--- src/rtl/wave_pkg.sv ---
// wave_pkg: shared constants for the waveform-generator configuration slave.
//   - opcode encodings carried in cmd[7:6] of an SPI command frame
//   - waveform select encodings driven on waveform_o
//   - readback ID constant returned for the no-op opcode
//   - FSM state encoding of wave_config_spi
package wave_pkg;

  localparam logic [1:0] OP_PHASE     = 2'b00;
  localparam logic [1:0] OP_AMPLITUDE = 2'b01;
  localparam logic [1:0] OP_MODE      = 2'b10;
  localparam logic [1:0] OP_NOP       = 2'b11;

  localparam logic [1:0] WF_SINE      = 2'b00;
  localparam logic [1:0] WF_SQUARE    = 2'b01;
  localparam logic [1:0] WF_SAWTOOTH  = 2'b10;
  localparam logic [1:0] WF_TRIANGLE  = 2'b11;

  localparam logic [7:0] READBACK_ID  = 8'hA5;

  typedef enum logic [1:0] {
    ST_IDLE    = 2'b00,
    ST_SHIFT   = 2'b01,
    ST_EXEC    = 2'b10,
    ST_WAIT_CS = 2'b11
  } state_e;

endpackage

--- src/rtl/wave_config_spi_if.sv ---
// wave_config_spi_if: configuration port of the waveform generator.
//   data_o                 signed phase/amplitude value, held between writes
//   set_phase_strobe_o     one-cycle write strobe for the phase register
//   set_amplitude_strobe_o one-cycle write strobe for the amplitude register
//   waveform_o             waveform select (sine/square/sawtooth/triangle)
//   enable_o               generator enable
// Handshake: there is no ready. A strobe is a single-cycle valid; the consumer
// must take data_o in the same clk_i cycle the strobe is high. The two strobes
// are never high together. waveform_o/enable_o are levels, no strobe.
// Modports: master = configuration source (wave_config_spi), slave = generator.
interface wave_config_spi_if #(
  parameter int N_FRAC = 7
) ();
  logic signed [N_FRAC:0] data_o;
  logic                   set_phase_strobe_o;
  logic                   set_amplitude_strobe_o;
  logic [1:0]             waveform_o;
  logic                   enable_o;

  modport master (
    output data_o, set_phase_strobe_o, set_amplitude_strobe_o, waveform_o, enable_o
  );

  modport slave (
    input data_o, set_phase_strobe_o, set_amplitude_strobe_o, waveform_o, enable_o
  );
endinterface

--- src/rtl/spi_input_sync.sv ---
// spi_input_sync: two-flop synchroniser plus one history flop for one
// asynchronous SPI line, with edge detection in the clk_i domain.
//   clk_i, rst_i  system clock, synchronous active-high reset
//   d_i           asynchronous input line
//   level_o       synchronised level (second flop)
//   rise_o        one-cycle pulse on a synchronised 0->1 transition
//   fall_o        one-cycle pulse on a synchronised 1->0 transition
// RST_VAL is the level all three flops take in reset, so no edge is seen
// while leaving reset unless the line really moves.
module spi_input_sync #(
  parameter logic RST_VAL = 1'b0
) (
  input  logic clk_i,
  input  logic rst_i,
  input  logic d_i,
  output logic level_o,
  output logic rise_o,
  output logic fall_o
);
  logic s1_q, s2_q, s3_q;

  always_ff @(posedge clk_i) begin
    if (rst_i) begin
      s1_q <= RST_VAL;
      s2_q <= RST_VAL;
      s3_q <= RST_VAL;
    end else begin
      s1_q <= d_i;
      s2_q <= s1_q;
      s3_q <= s2_q;
    end
  end

  assign level_o = s2_q;
  assign rise_o  = s2_q & ~s3_q;
  assign fall_o  = ~s2_q & s3_q;
endmodule

--- src/rtl/wave_config_spi.sv ---
// wave_config_spi: SPI mode-0 slave turning 16-bit command frames
// (command byte, payload byte, MSB first) into configuration writes for the
// waveform generator.
//   clk_i, rst_i   system clock (>= 4x SCLK), synchronous active-high reset
//   sclk_i, cs_n_i, mosi_i  asynchronous SPI inputs
//   miso_o         readback serial output (0 unless readback is built in)
//   cfg            configuration port, master side (see wave_config_spi_if)
//   state_o        current FSM state, for observation
// Optional feature: define WAVE_CONFIG_READBACK_EN to add phase/amplitude
// shadow registers and shift a readback byte out on miso_o during byte 1.
module wave_config_spi
  import wave_pkg::*;
#(
  parameter int N_FRAC = 7
) (
  input  logic                clk_i,
  input  logic                rst_i,
  input  logic                sclk_i,
  input  logic                cs_n_i,
  input  logic                mosi_i,
  output logic                miso_o,
  wave_config_spi_if.master   cfg,
  output state_e              state_o
);
  localparam int W = N_FRAC + 1;

  logic sclk_level, sclk_rise, sclk_fall;
  logic cs_n_level, cs_rise, cs_fall;
  logic mosi_level, mosi_rise, mosi_fall;
  logic cs_active;

  spi_input_sync #(.RST_VAL(1'b0)) u_sync_sclk (
    .clk_i(clk_i), .rst_i(rst_i), .d_i(sclk_i),
    .level_o(sclk_level), .rise_o(sclk_rise), .fall_o(sclk_fall)
  );

  // cs_n resets to "selected" so a frame already running at reset release
  // is not mistaken for a fresh one; armed_q then waits for a real high.
  spi_input_sync #(.RST_VAL(1'b0)) u_sync_cs (
    .clk_i(clk_i), .rst_i(rst_i), .d_i(cs_n_i),
    .level_o(cs_n_level), .rise_o(cs_rise), .fall_o(cs_fall)
  );

  spi_input_sync #(.RST_VAL(1'b0)) u_sync_mosi (
    .clk_i(clk_i), .rst_i(rst_i), .d_i(mosi_i),
    .level_o(mosi_level), .rise_o(mosi_rise), .fall_o(mosi_fall)
  );

  assign cs_active = ~cs_n_level;

  state_e          state_q, state_d;
  logic [3:0]      cnt_q, cnt_d;
  logic [7:0]      shift_q, shift_d;
  logic [1:0]      op_q, op_d;
  logic            armed_q, armed_d;
  logic [W-1:0]    data_q, data_d;
  logic            ps_q, ps_d;
  logic            as_q, as_d;
  logic [1:0]      wf_q, wf_d;
  logic            en_q, en_d;

  always_ff @(posedge clk_i) begin
    if (rst_i) begin
      state_q <= ST_IDLE;
      cnt_q   <= 4'd0;
      shift_q <= 8'd0;
      op_q    <= OP_NOP;
      armed_q <= 1'b0;
      data_q  <= '0;
      ps_q    <= 1'b0;
      as_q    <= 1'b0;
      wf_q    <= WF_SINE;
      en_q    <= 1'b0;
    end else begin
      state_q <= state_d;
      cnt_q   <= cnt_d;
      shift_q <= shift_d;
      op_q    <= op_d;
      armed_q <= armed_d;
      data_q  <= data_d;
      ps_q    <= ps_d;
      as_q    <= as_d;
      wf_q    <= wf_d;
      en_q    <= en_d;
    end
  end

  always_comb begin
    state_d = state_q;
    cnt_d   = cnt_q;
    shift_d = shift_q;
    op_d    = op_q;
    armed_d = armed_q | ~cs_active;
    data_d  = data_q;
    ps_d    = 1'b0;
    as_d    = 1'b0;
    wf_d    = wf_q;
    en_d    = en_q;

    case (state_q)
      ST_IDLE: begin
        if (cs_active && armed_q) begin
          cnt_d   = 4'd0;
          state_d = ST_SHIFT;
        end
      end
      ST_SHIFT: begin
        if (!cs_active) begin
          state_d = ST_IDLE;
        end else if (sclk_rise) begin
          // Only the payload byte is kept in the shifter; the opcode is
          // lifted out of it when the command byte completes.
          shift_d = {shift_q[6:0], mosi_level};
          cnt_d   = cnt_q + 4'd1;
          if (cnt_q == 4'd7) op_d = shift_q[6:5];
          if (cnt_q == 4'd15) state_d = ST_EXEC;
        end
      end
      ST_EXEC: begin
        case (op_q)
          OP_PHASE: begin
            data_d = W'($signed(shift_q));
            ps_d   = 1'b1;
          end
          OP_AMPLITUDE: begin
            data_d = W'($signed(shift_q));
            as_d   = 1'b1;
          end
          OP_MODE: begin
            wf_d = shift_q[1:0];
            en_d = shift_q[2];
          end
          default: ;
        endcase
        state_d = ST_WAIT_CS;
      end
      ST_WAIT_CS: begin
        if (!cs_active) state_d = ST_IDLE;
      end
      default: state_d = ST_IDLE;
    endcase
  end

  assign cfg.data_o                 = data_q;
  assign cfg.set_phase_strobe_o     = ps_q;
  assign cfg.set_amplitude_strobe_o = as_q;
  assign cfg.waveform_o             = wf_q;
  assign cfg.enable_o               = en_q;
  assign state_o                    = state_q;

`ifdef WAVE_CONFIG_READBACK_EN
  logic [W-1:0] phase_sh_q, amp_sh_q;
  logic [7:0]   rb_q, rb_sel;
  logic         miso_q;
  logic         rb_load, rb_shift, exec;

  assign exec     = (state_q == ST_EXEC);
  assign rb_load  = (state_q == ST_SHIFT) && cs_active && sclk_rise && (cnt_q == 4'd7);
  assign rb_shift = (state_q == ST_SHIFT) && cs_active && sclk_fall && cnt_q[3];

  // Opcode bits sit in shift_q[6:5] on the rise that completes the command.
  always_comb begin
    rb_sel = 8'h00;
    case (shift_q[6:5])
      OP_PHASE:     rb_sel = 8'(phase_sh_q);
      OP_AMPLITUDE: rb_sel = 8'(amp_sh_q);
      OP_MODE:      rb_sel = {5'b0, en_q, wf_q};
      default:      rb_sel = READBACK_ID;
    endcase
  end

  always_ff @(posedge clk_i) begin
    if (rst_i) begin
      phase_sh_q <= '0;
      amp_sh_q   <= '0;
      rb_q       <= 8'h00;
      miso_q     <= 1'b0;
    end else begin
      if (state_q == ST_IDLE) miso_q <= 1'b0;
      if (rb_load) begin
        rb_q <= rb_sel;
      end else if (rb_shift) begin
        miso_q <= rb_q[7];
        rb_q   <= {rb_q[6:0], 1'b0};
      end
      if (exec && op_q == OP_PHASE)     phase_sh_q <= W'($signed(shift_q));
      if (exec && op_q == OP_AMPLITUDE) amp_sh_q   <= W'($signed(shift_q));
    end
  end

  assign miso_o = miso_q;
`else
  assign miso_o = 1'b0;
`endif

  logic unused_sync;
  assign unused_sync = &{1'b0, sclk_level, sclk_fall, cs_rise, cs_fall, mosi_rise, mosi_fall};

endmodule

--- src/flat_wrapper.sv ---
// flat-port wrapper written by rule: the top's interface ports become plain ports
module wave_config_spi_flat import wave_pkg::*;
#(
  parameter int N_FRAC = 7
)
  (clk_i, rst_i, sclk_i, cs_n_i, mosi_i, miso_o, state_o, cfg_data_o, cfg_set_phase_strobe_o, cfg_set_amplitude_strobe_o, cfg_waveform_o, cfg_enable_o);
  wave_config_spi_if #(.N_FRAC(N_FRAC)) cfg_i ();
  input  logic clk_i;
  input  logic rst_i;
  input  logic sclk_i;
  input  logic cs_n_i;
  input  logic mosi_i;
  output logic miso_o;
  output state_e state_o;
  output wire logic [$bits(cfg_i.data_o)-1:0] cfg_data_o;
  output wire logic [$bits(cfg_i.set_phase_strobe_o)-1:0] cfg_set_phase_strobe_o;
  output wire logic [$bits(cfg_i.set_amplitude_strobe_o)-1:0] cfg_set_amplitude_strobe_o;
  output wire logic [$bits(cfg_i.waveform_o)-1:0] cfg_waveform_o;
  output wire logic [$bits(cfg_i.enable_o)-1:0] cfg_enable_o;
  assign cfg_data_o = cfg_i.data_o;
  assign cfg_set_phase_strobe_o = cfg_i.set_phase_strobe_o;
  assign cfg_set_amplitude_strobe_o = cfg_i.set_amplitude_strobe_o;
  assign cfg_waveform_o = cfg_i.waveform_o;
  assign cfg_enable_o = cfg_i.enable_o;
  wave_config_spi #(.N_FRAC(N_FRAC)) u_core (.clk_i(clk_i), .rst_i(rst_i), .sclk_i(sclk_i), .cs_n_i(cs_n_i), .mosi_i(mosi_i), .miso_o(miso_o), .cfg(cfg_i), .state_o(state_o));
endmodule
--- config.mk ---
export PLATFORM = ihp-sg13g2
export DESIGN_NAME = wave_config_spi_flat
export DESIGN_NICKNAME = d
export VERILOG_FILES = /design/src/rtl/wave_pkg.sv /design/src/rtl/wave_config_spi_if.sv /design/src/rtl/spi_input_sync.sv /design/src/rtl/wave_config_spi.sv /design/src/flat_wrapper.sv
export SDC_FILE = /design/constraint.sdc
export NUM_CORES = 1
export LEC_CHECK = 0
export BUFFER_PORTS_ARGS = -buffer_cell sg13g2_buf_2
export CAP_MARGIN = 40
export CORE_ASPECT_RATIO = 1.25
export CORE_MARGIN = 25
export CORE_UTILIZATION = 57
export DETAILED_ROUTE_END_ITERATION = 10
export PLACE_DENSITY_LB_ADDON = 0.15
export SETUP_SLACK_MARGIN = 0.3
export SLEW_MARGIN = 20
export SYNTH_ARGS = -nofsm -noshare
export SYNTH_HDL_FRONTEND = slang
export SYNTH_HIERARCHICAL = 1
export SYNTH_SLANG_ARGS = --single-unit
--- constraint.sdc ---
create_clock -name clk_i -period 1.3 [get_ports clk_i]
set_clock_uncertainty 0.05 [all_clocks]
set_input_delay 0.065 -clock clk_i [delete_from_list [all_inputs] [get_ports clk_i]]
set_output_delay 0.065 -clock clk_i [all_outputs]
set_load 0.05 [all_outputs]
# [Word level (Yosys, flattened, before mapping)]
# Index checks and enable logic that the tools add are counted.
[op_classes] n_addsub=1 eq_ne=13 n_mux=12 bitwise_logic=5 reduce_logical=12
[ops] op="$mux W4" n=3
[ops] op="$reduce_and A4 Y1" n=3
[ops] op="$mux W2" n=5
[ops] op="$pmux W2 S4" n=1
[ops] op="$pmux W4 S2" n=1
[ops] op="$eq A2 B2 Y1 const B" n=3
[ops] op="$ne A3 B2 Y1 const B" n=2
[ops] op="$add A4 B1 Y4 const B" n=1
[ops] op="$eq A2 B1 Y1 const B" n=2
[ops] op="$eq A4 B3 Y1 const B" n=1
[ops] op="$eq A4 B4 Y1 const B" n=1
[ops] op="$logic_not A2 Y1" n=2
[ops] op="$ne A2 B1 Y1 const B" n=2
[ops] op="$ne A2 B2 Y1 const B" n=2
[ops] op="$reduce_and A2 Y1" n=2
[ops] op="$reduce_or A2 Y1" n=2
[ops] op="$not A1 Y1" n=3
[ops] op="$reduce_and A3 Y1" n=1
[ops] op="$mux W1" n=2
[ops] op="$reduce_bool A2 Y1" n=1
[ops] op="$and A1 B1 Y1" n=1
[ops] op="$logic_and A1 B1 Y1" n=1
[ops] op="$or A1 B1 Y1" n=1
[totals] reg_bits=37 output_inout_bits=16 word_cells=60

# [Depth between registers and ports, before layout]
# Gate-level depths: netlist of the first run.
[depth] word_depth=5 ltp_mapped=5

# [Cells and area by module]
# Netlist of the first run, hierarchy kept.
[by_module_without_submodules] mod="wave_config_spi" n_inst=1 cells_each=152 area_each_um2=2696.2
[by_module_without_submodules] mod="spi_input_sync" n_inst=3 cells_each=9 area_each_um2=210.5

# [Worst setup path after synthesis of the first run]
# Ideal clock, no wire load.
[synth_path] kind="flip-flop to flip-flop" start="register u_core.state_q[0], in the netlist u_core/state_o[0]" end="register u_core.op_q[0]" setup_time_ns=0.122 arrival_time_ns=0.951 required_ns=1.128 slack_ns=0.177 path_stages_with_launch=6 n_path_buf=2 path_cell_list="dfrbpq_1 buf_8 and2_2 buf_8 and4_1 mux2_1"
[synth_between] elab_chain_cells=2
[synth_lines] item="from (decl)" line_no="wave_config_spi.sv:51" text="state_e state_q, state_d;"
[synth_lines] item="from (signal assigned)" line_no="wave_config_spi.sv:75" text="state_q <= state_d;"
[synth_lines] item="$eq A2 B1 Y1" line_no="wave_config_spi.sv:100" text="case (state_q)"
[synth_lines] item="$reduce_and A4 Y1 (no source line)"
[synth_lines] item="to (signal assigned)" line_no="wave_config_spi.sv:78" text="op_q <= op_d;"
[synth_lines] item="to (decl)" line_no="wave_config_spi.sv:54" text="logic [1:0] op_q, op_d;"
# No other way between the ends.
# A chain may end at the register's enable or synchronous reset.

# [Final worst setup path of the first run]
[layout_path] start="register u_core.u_sync_sclk.s2_q, in the netlist u_core/u_sync_sclk/level_o" end="register u_core.op_q[1]"
[layout_between] elab_chain_cells=2
[layout_lines] item="from (decl)" line_no="spi_input_sync.sv:20" text="logic s1_q, s2_q, s3_q;"
[layout_lines] item="from (signal assigned)" line_no="spi_input_sync.sv:29" text="s2_q <= s1_q;"
[layout_lines] item="$and A1 B1 Y1" line_no="spi_input_sync.sv:35" text="assign rise_o = s2_q & ~s3_q;"
[layout_lines] item="via u_core.sclk_rise" line_no="wave_config_spi.sv:27" text="logic sclk_level, sclk_rise, sclk_fall;"
[layout_lines] item="$reduce_and A4 Y1 (no source line)"
# The timed path passes the listed nets, and every way through them passes these cells.

==> qor.txt, run 1 <==
Total power - 2.18 mW
Router iterations before antenna repair - 4
CTS tree - done
Initial Util - 60.2%
Clock sink count - 37
Clock Latency Late Sink - 0.22 ns
Worst VDD drop - 6.15 mV
GR Util Metal4 - 0.0604%
Setup TNS - 0 ns
Antenna Cells - 0
DR vias - 1418
Worst-path cell chain - nor2b_2 -> and2_2 -> and4_1 -> mux2_1
Period minus WS final - 0.991 ns
CTS Buffer Depth - 2
Max-cap viol count - 0
CP endpoint kind - flop
DRT iter0 DRCs - 120
Final Max Tran Viols - 0
Crit path DAT - 1.04 ns
Final setup violation count - 0
Total GRT Usage - 4.92%
Crit Path Class - flop to flop
Comb power frac - 3.5%
Max transition margin - 91.7%
Part of the cycle the worst path needs - 76.2%
Core ar. - 5220 um2
Post-Syn Area - 3140 um2
CP startpoint kind - flop
IO Pins - 21
Clk slew on worst S/H paths - 0.04 ns
Synthesized instance count - 170
Clock power share - 25.4%
Metal2 Usage GRT - 14.4%
Hold Violations, Final - 0
Htree depth - 3
Worst path required time - 1.35 ns
Initial antenna violation count - 0
Row count - 21
Max-fanout violation count - 0
Fmax - 1010 MHz
Critical-path maximum fanout - 4
CTS Buf Count - 9
Slowest cell on crit path - dfrbpq_1
Vias per cell - 5.69
Die area - 15500 um2
Worst Tran Pin Value - 0.208 ns
Synth-to-Final Area Change - 21.4%
Number of global-route vias before repair - 1362
Drt drc - 0
GRT busiest layer - Metal2
Reg power frac - 71.1%
Critical path's largest stage delay - 0.19 ns
Final #Nets - 249
Port bufs - 19
Wirelength, routed - 5250 um
Routed Antenna Nets - 0
Pwr Density - 571 nW/um2
DR WL/cell - 21.1 um
Ratio of cells with drive above 1 in the final layout - 16.9%
Synth Warn # - 7
GR Layer Usage Metal3 - 6.24%
Leak - 110 nW
First-pass GRT wire length - 8500 um
Chip height - 133 um
Fin Hold WS - 0.0631 ns
Worst hold path type - input pin to flop
Dpl hpwl - 4130 um
Tap cell count - 0
Root Driver - buf_4
RSZ-0062 raised after global routing - yes
Sw Ratio - 14.2%
Int Pwr - 1.87 mW
Status - completed
Mean Syn Cell Area - 18.5 um2
Placer congestion estimate - 0.470
Grt total ovfl - 0
Reported net switching power - 0.309 mW
Largest net degree at the start of global routing - 9
Die width - 116 um
## layout by cell type (no fill, tap or decap), types with 6 or more instances in the layout
master and count:
nand3_1 14, buf_2 24, nand3b_1 8, buf_1 19
dfrbpq_1 35, buf_4 9, tiehi 37, o21ai_1 20
nor2b_1 9, a21oi_1 25, mux2_1 6, or2_1 9
## registers in the layout, indices dropped and copies added, names as in the netlist
signal,count
u_core/armed_q,1
u_core/op_q,2
u_core/cfg.enable_o,1
u_core/state_o,2
u_core/cfg.set_phase_strobe_o,1
u_core/u_sync_cs/s1_q,1
u_core/cfg.data_o,8
u_core/u_sync_cs/level_o,1
u_core/u_sync_mosi/level_o,1
u_core/u_sync_sclk/s1_q,1
u_core/u_sync_sclk/level_o,1
u_core/shift_q,8
u_core/cfg.set_amplitude_strobe_o,1
u_core/u_sync_mosi/s1_q,1
u_core/cfg.waveform_o,2
u_core/cnt_q,4
u_core/u_sync_sclk/s3_q,1
## worst max-delay path: cells and delay by family, from the launching register on
| family | cells | cell delay (ns) |
|---|---|---|
| DFF | 1 | 0.19 |
| and+or+nand+nor | 3 | 0.47 |
| muxes | 1 | 0.17 |
## routing by layer
| metal | wire, um | share of wire, % |
|---|---|---|
| Metal2 | 3070 | 58 |
| Metal3 | 1940 | 37 |
| Metal5 | 12 | 0.23 |
| Metal4 | 231 | 4.4 |
## worst paths after layout
check                           slack (ns)  cells past startpoint                        from                         end
worst max-delay path                  0.31                      4  u_core/u_sync_sclk/level_o              u_core/op_q[1]
worst min register to register        0.22                      1     u_core/u_sync_mosi/s1_q  u_core/u_sync_mosi/level_o
worst max register to register        0.31                      4  u_core/u_sync_sclk/level_o              u_core/op_q[1]
worst min-delay path                  0.06                      3                       rst_i             u_core/cnt_q[3]
## per-stage QoR
stage | cells | setup slack [ns] | instance area [um2] | util (%)
global placement | 228 | 0.308 | 3560 | 68.2
global route | 249 | 0.260 | 3810 | 73.0
floorplan | 203 | 0.275 | 3380 | -
finish | 249 | 0.309 | 3810 | 73.0
CTS | 248 | 0.303 | 3800 | 72.8
detailed placement | 228 | 0.251 | 3560 | 68.2
## what timing repair did
action                     4_1_cts  5_1_grt
pin swaps                        1        2
gates resized for setup          4        1
hold endpoints to repair         3        0
setup buffers                    1        1
hold buffers                     3        0
setup endpoints to repair       12       15
## area by class of cell
type,count,area (um2)
inverters,2,10.9
repair buffers,42,376
clock inverters,3,16.3
clock buffers,13,160
tie cells,38,276
flip-flops and latches,37,1820
multi-input cells,114,1160
fillers,228,1410
## power by group through the flow
stage,Combinational [mW],Clock [mW],Sequential [mW]
after floorplan,0.0513,0,1.57
after global placement,0.0659,0,1.56
after detailed placement,0.0679,0,1.57
after CTS,0.0739,0.568,1.55
after global routing,0.0864,0.615,1.55
final,0.0764,0.552,1.55
(Power assumes the default switching activity.)
==> inputs of run 2 (changes only) <==
Settings changed: CORE_UTILIZATION 57 to 52.
Clock period 1.3 ns to 0.9 ns, I/O delays scaled along.
==> run 2 against run 1 <==
The run now ends with setup timing unresolved. Count of clock-buffer cells in the layout fell by 4. Combinational power rose by 78%. Power increased by 44%. Global-route usage increased by 0.28 points. Wire length is 10% higher. Die area grew 5.7%. Cell count is 9.2% higher. Critical path depth rose by 1. Fmax grew 2.8%. Sequential power is 45% higher. Register-to-register slack got worse by 0.37 ns. Core utilization up 3.1 points. Critical path type unchanged. Largest cell class unchanged. Highest routed layer is now Metal4.
==> qor.txt, run 2 (synthesized netlist as in run 1, its figures left out) <==
Final WS setup - -0.0635 ns
Reg2reg path depth - 5
Vias per cell - 5.41
Placed cell count - 235
Critical-path maximum fanout - 8
Routed Antenna Nets - 0
Reg-to-reg startpoint - u_core/state_o[0]
Wirelength, routed - 5780 um
Row count - 22
Initial Util - 55.0%
Root Driver - buf_4
Router iterations before antenna repair - 4
Sw Ratio - 14.6%
Synth-to-Final Area Change - 38.4%
Max-fanout violation count - 0
Part of the cycle the worst path needs - 107%
Total GRT Usage - 5.20%
Register-to-register setup slack - -0.06 ns
Number of global-route vias before repair - 1478
Dpl hpwl - 3980 um
Grt total ovfl - 0
Most frequent cells in the layout - 37 x tiehi, 35 x buf_1, 24 x a21oi_1, 22 x dfrbpq_1
Hold Path Origin - rst_i
Crit Path Class - flop to flop
RSZ-0062 raised after global routing - yes
CTS Buffer Depth - 2
Initial antenna violation count - 0
CP endpoint kind - flop
Final Max Tran Viols - 0
Reported net switching power - 0.454 mW
Tap cell count - 0
Clock Latency Late Sink - 0.22 ns
Die width - 120 um
DRT iter0 DRCs - 103
DR vias - 1472
Final setup violation count - 20
Worst-path cell chain - buf_1 -> nand2b_2 -> buf_8 -> o21ai_1 -> a21oi_1
Clock power share - 24.0%
Htree depth - 3
Die area - 16400 um2
Worst path required time - 0.95 ns
Drt drc - 0
Placer congestion estimate - 0.505
Max transition margin - 92.2%
Worst setup startpoint - u_core/state_o[0]
Worst hold path type - input pin to flop
Pwr Density - 719 nW/um2
Ratio of cells with drive above 1 in the final layout - 24.3%
Critical path's largest stage delay - 0.21 ns
Slowest cell on crit path - dfrbpq_2
Post-DP Area - 3680 um2
Leak - 116 nW
Largest net degree at the start of global routing - 9
CP startpoint kind - flop
CTS tree - done
CTS Buf Count - 9
Antenna Cells - 0
First-pass GRT wire length - 9370 um
Port bufs - 19
Max-cap viol count - 0
Crit path DAT - 1.01 ns
Core ar. - 5710 um2
Total power - 3.12 mW
Setup TNS - -0.614 ns
Hold endpoint - u_core/cfg.set_phase_strobe_o
Status - finished, violations left
Finished layout cell area - 4350 um2
Int Pwr - 2.67 mW
Comb power frac - 4.4%
Hold Violations, Final - 0
Clock sink count - 37
Clk slew on worst S/H paths - 0.04 ns
IO Pins - 21
DR WL/cell - 21.2 um
Worst Tran Pin Value - 0.196 ns
Worst VDD drop - 6.76 mV
Fmax - 1040 MHz
Final #Nets - 276
Worst R2R End - u_core/cfg.waveform_o[1]
Chip height - 137 um
Hold path cells - 3
Failing checks - setup timing
Fin cells - 272
Most common cell after layout, fill and taps aside - tiehi
Period minus WS final - 0.963 ns
Reg power frac - 71.7%
==> run 2: how the worst max path moves through the flow <==
stage                               end  slack [ns]  depth (start not counted)
5_1_grt               u_core/shift_q[6]       -0.12                          6
3_3_place_gp             u_core/op_q[1]       0.002                          4
4_1_cts                  u_core/op_q[1]       -0.04                          4
2_1_floorplan            u_core/op_q[0]       -0.13                          5
3_5_place_dp             u_core/op_q[0]       -0.03                          4
6_report       u_core/cfg.waveform_o[1]       -0.06                          5
==> run 2: power groups by stage <==
stage	Sequential, mW	Clock, mW	Combinational, mW
5_1_grt	2.24	0.845	0.151
6_report	2.24	0.748	0.136
3_5_place_dp	2.26	0	0.111
4_1_cts	2.24	0.761	0.129
3_3_place_gp	2.26	0	0.108
2_1_floorplan	2.26	0	0.0751
==> run 2: routing by layer <==
metal	vias up	GRT usage (%)	wire length, um
Metal1	788	-	-
Metal2	655	14.0	3480
Metal3	29	7.34	2160
Metal4	0	0.111	139
Metal5	-	0	0
==> run 2: area by class of cell <==
type / count / area [um2]
sequential: 37 / 1840
fill: 247 / 1360
multi-input combinational: 114 / 1190
timing repair buffer: 69 / 880
tie: 38 / 276
clock buffer: 9 / 131
clock inverter: 3 / 16.3
inverter: 2 / 10.9
==> run 2: through the flow <==
step / hold WS [ns] / worst slack, ns / util (%)
2_1_floorplan: 0.0454 / -0.125 / -
3_3_place_gp: 0.151 / 0.00175 / 64.5
3_5_place_dp: 0.154 / -0.0320 / 64.5
4_1_cts: 0.0310 / -0.0415 / 75.1
5_1_grt: 0.0280 / -0.117 / 76.1
6_report: 0.0399 / -0.0635 / 76.1
==> run 2: what timing repair did <==
action,4_1_cts,5_1_grt
hold buffers,3,0
setup buffers,16,6
setup endpoints to repair,44,44
resized for setup,48,5
pin swaps,12,14
hold endpoints to repair,3,0
==> run 2: critical path: cells and delay by family (launching register included) <==
kind	cells	cell delay [ns]
simple gates	1	0.16
compound gates	2	0.22
flops	1	0.21
buf+inv	2	0.20
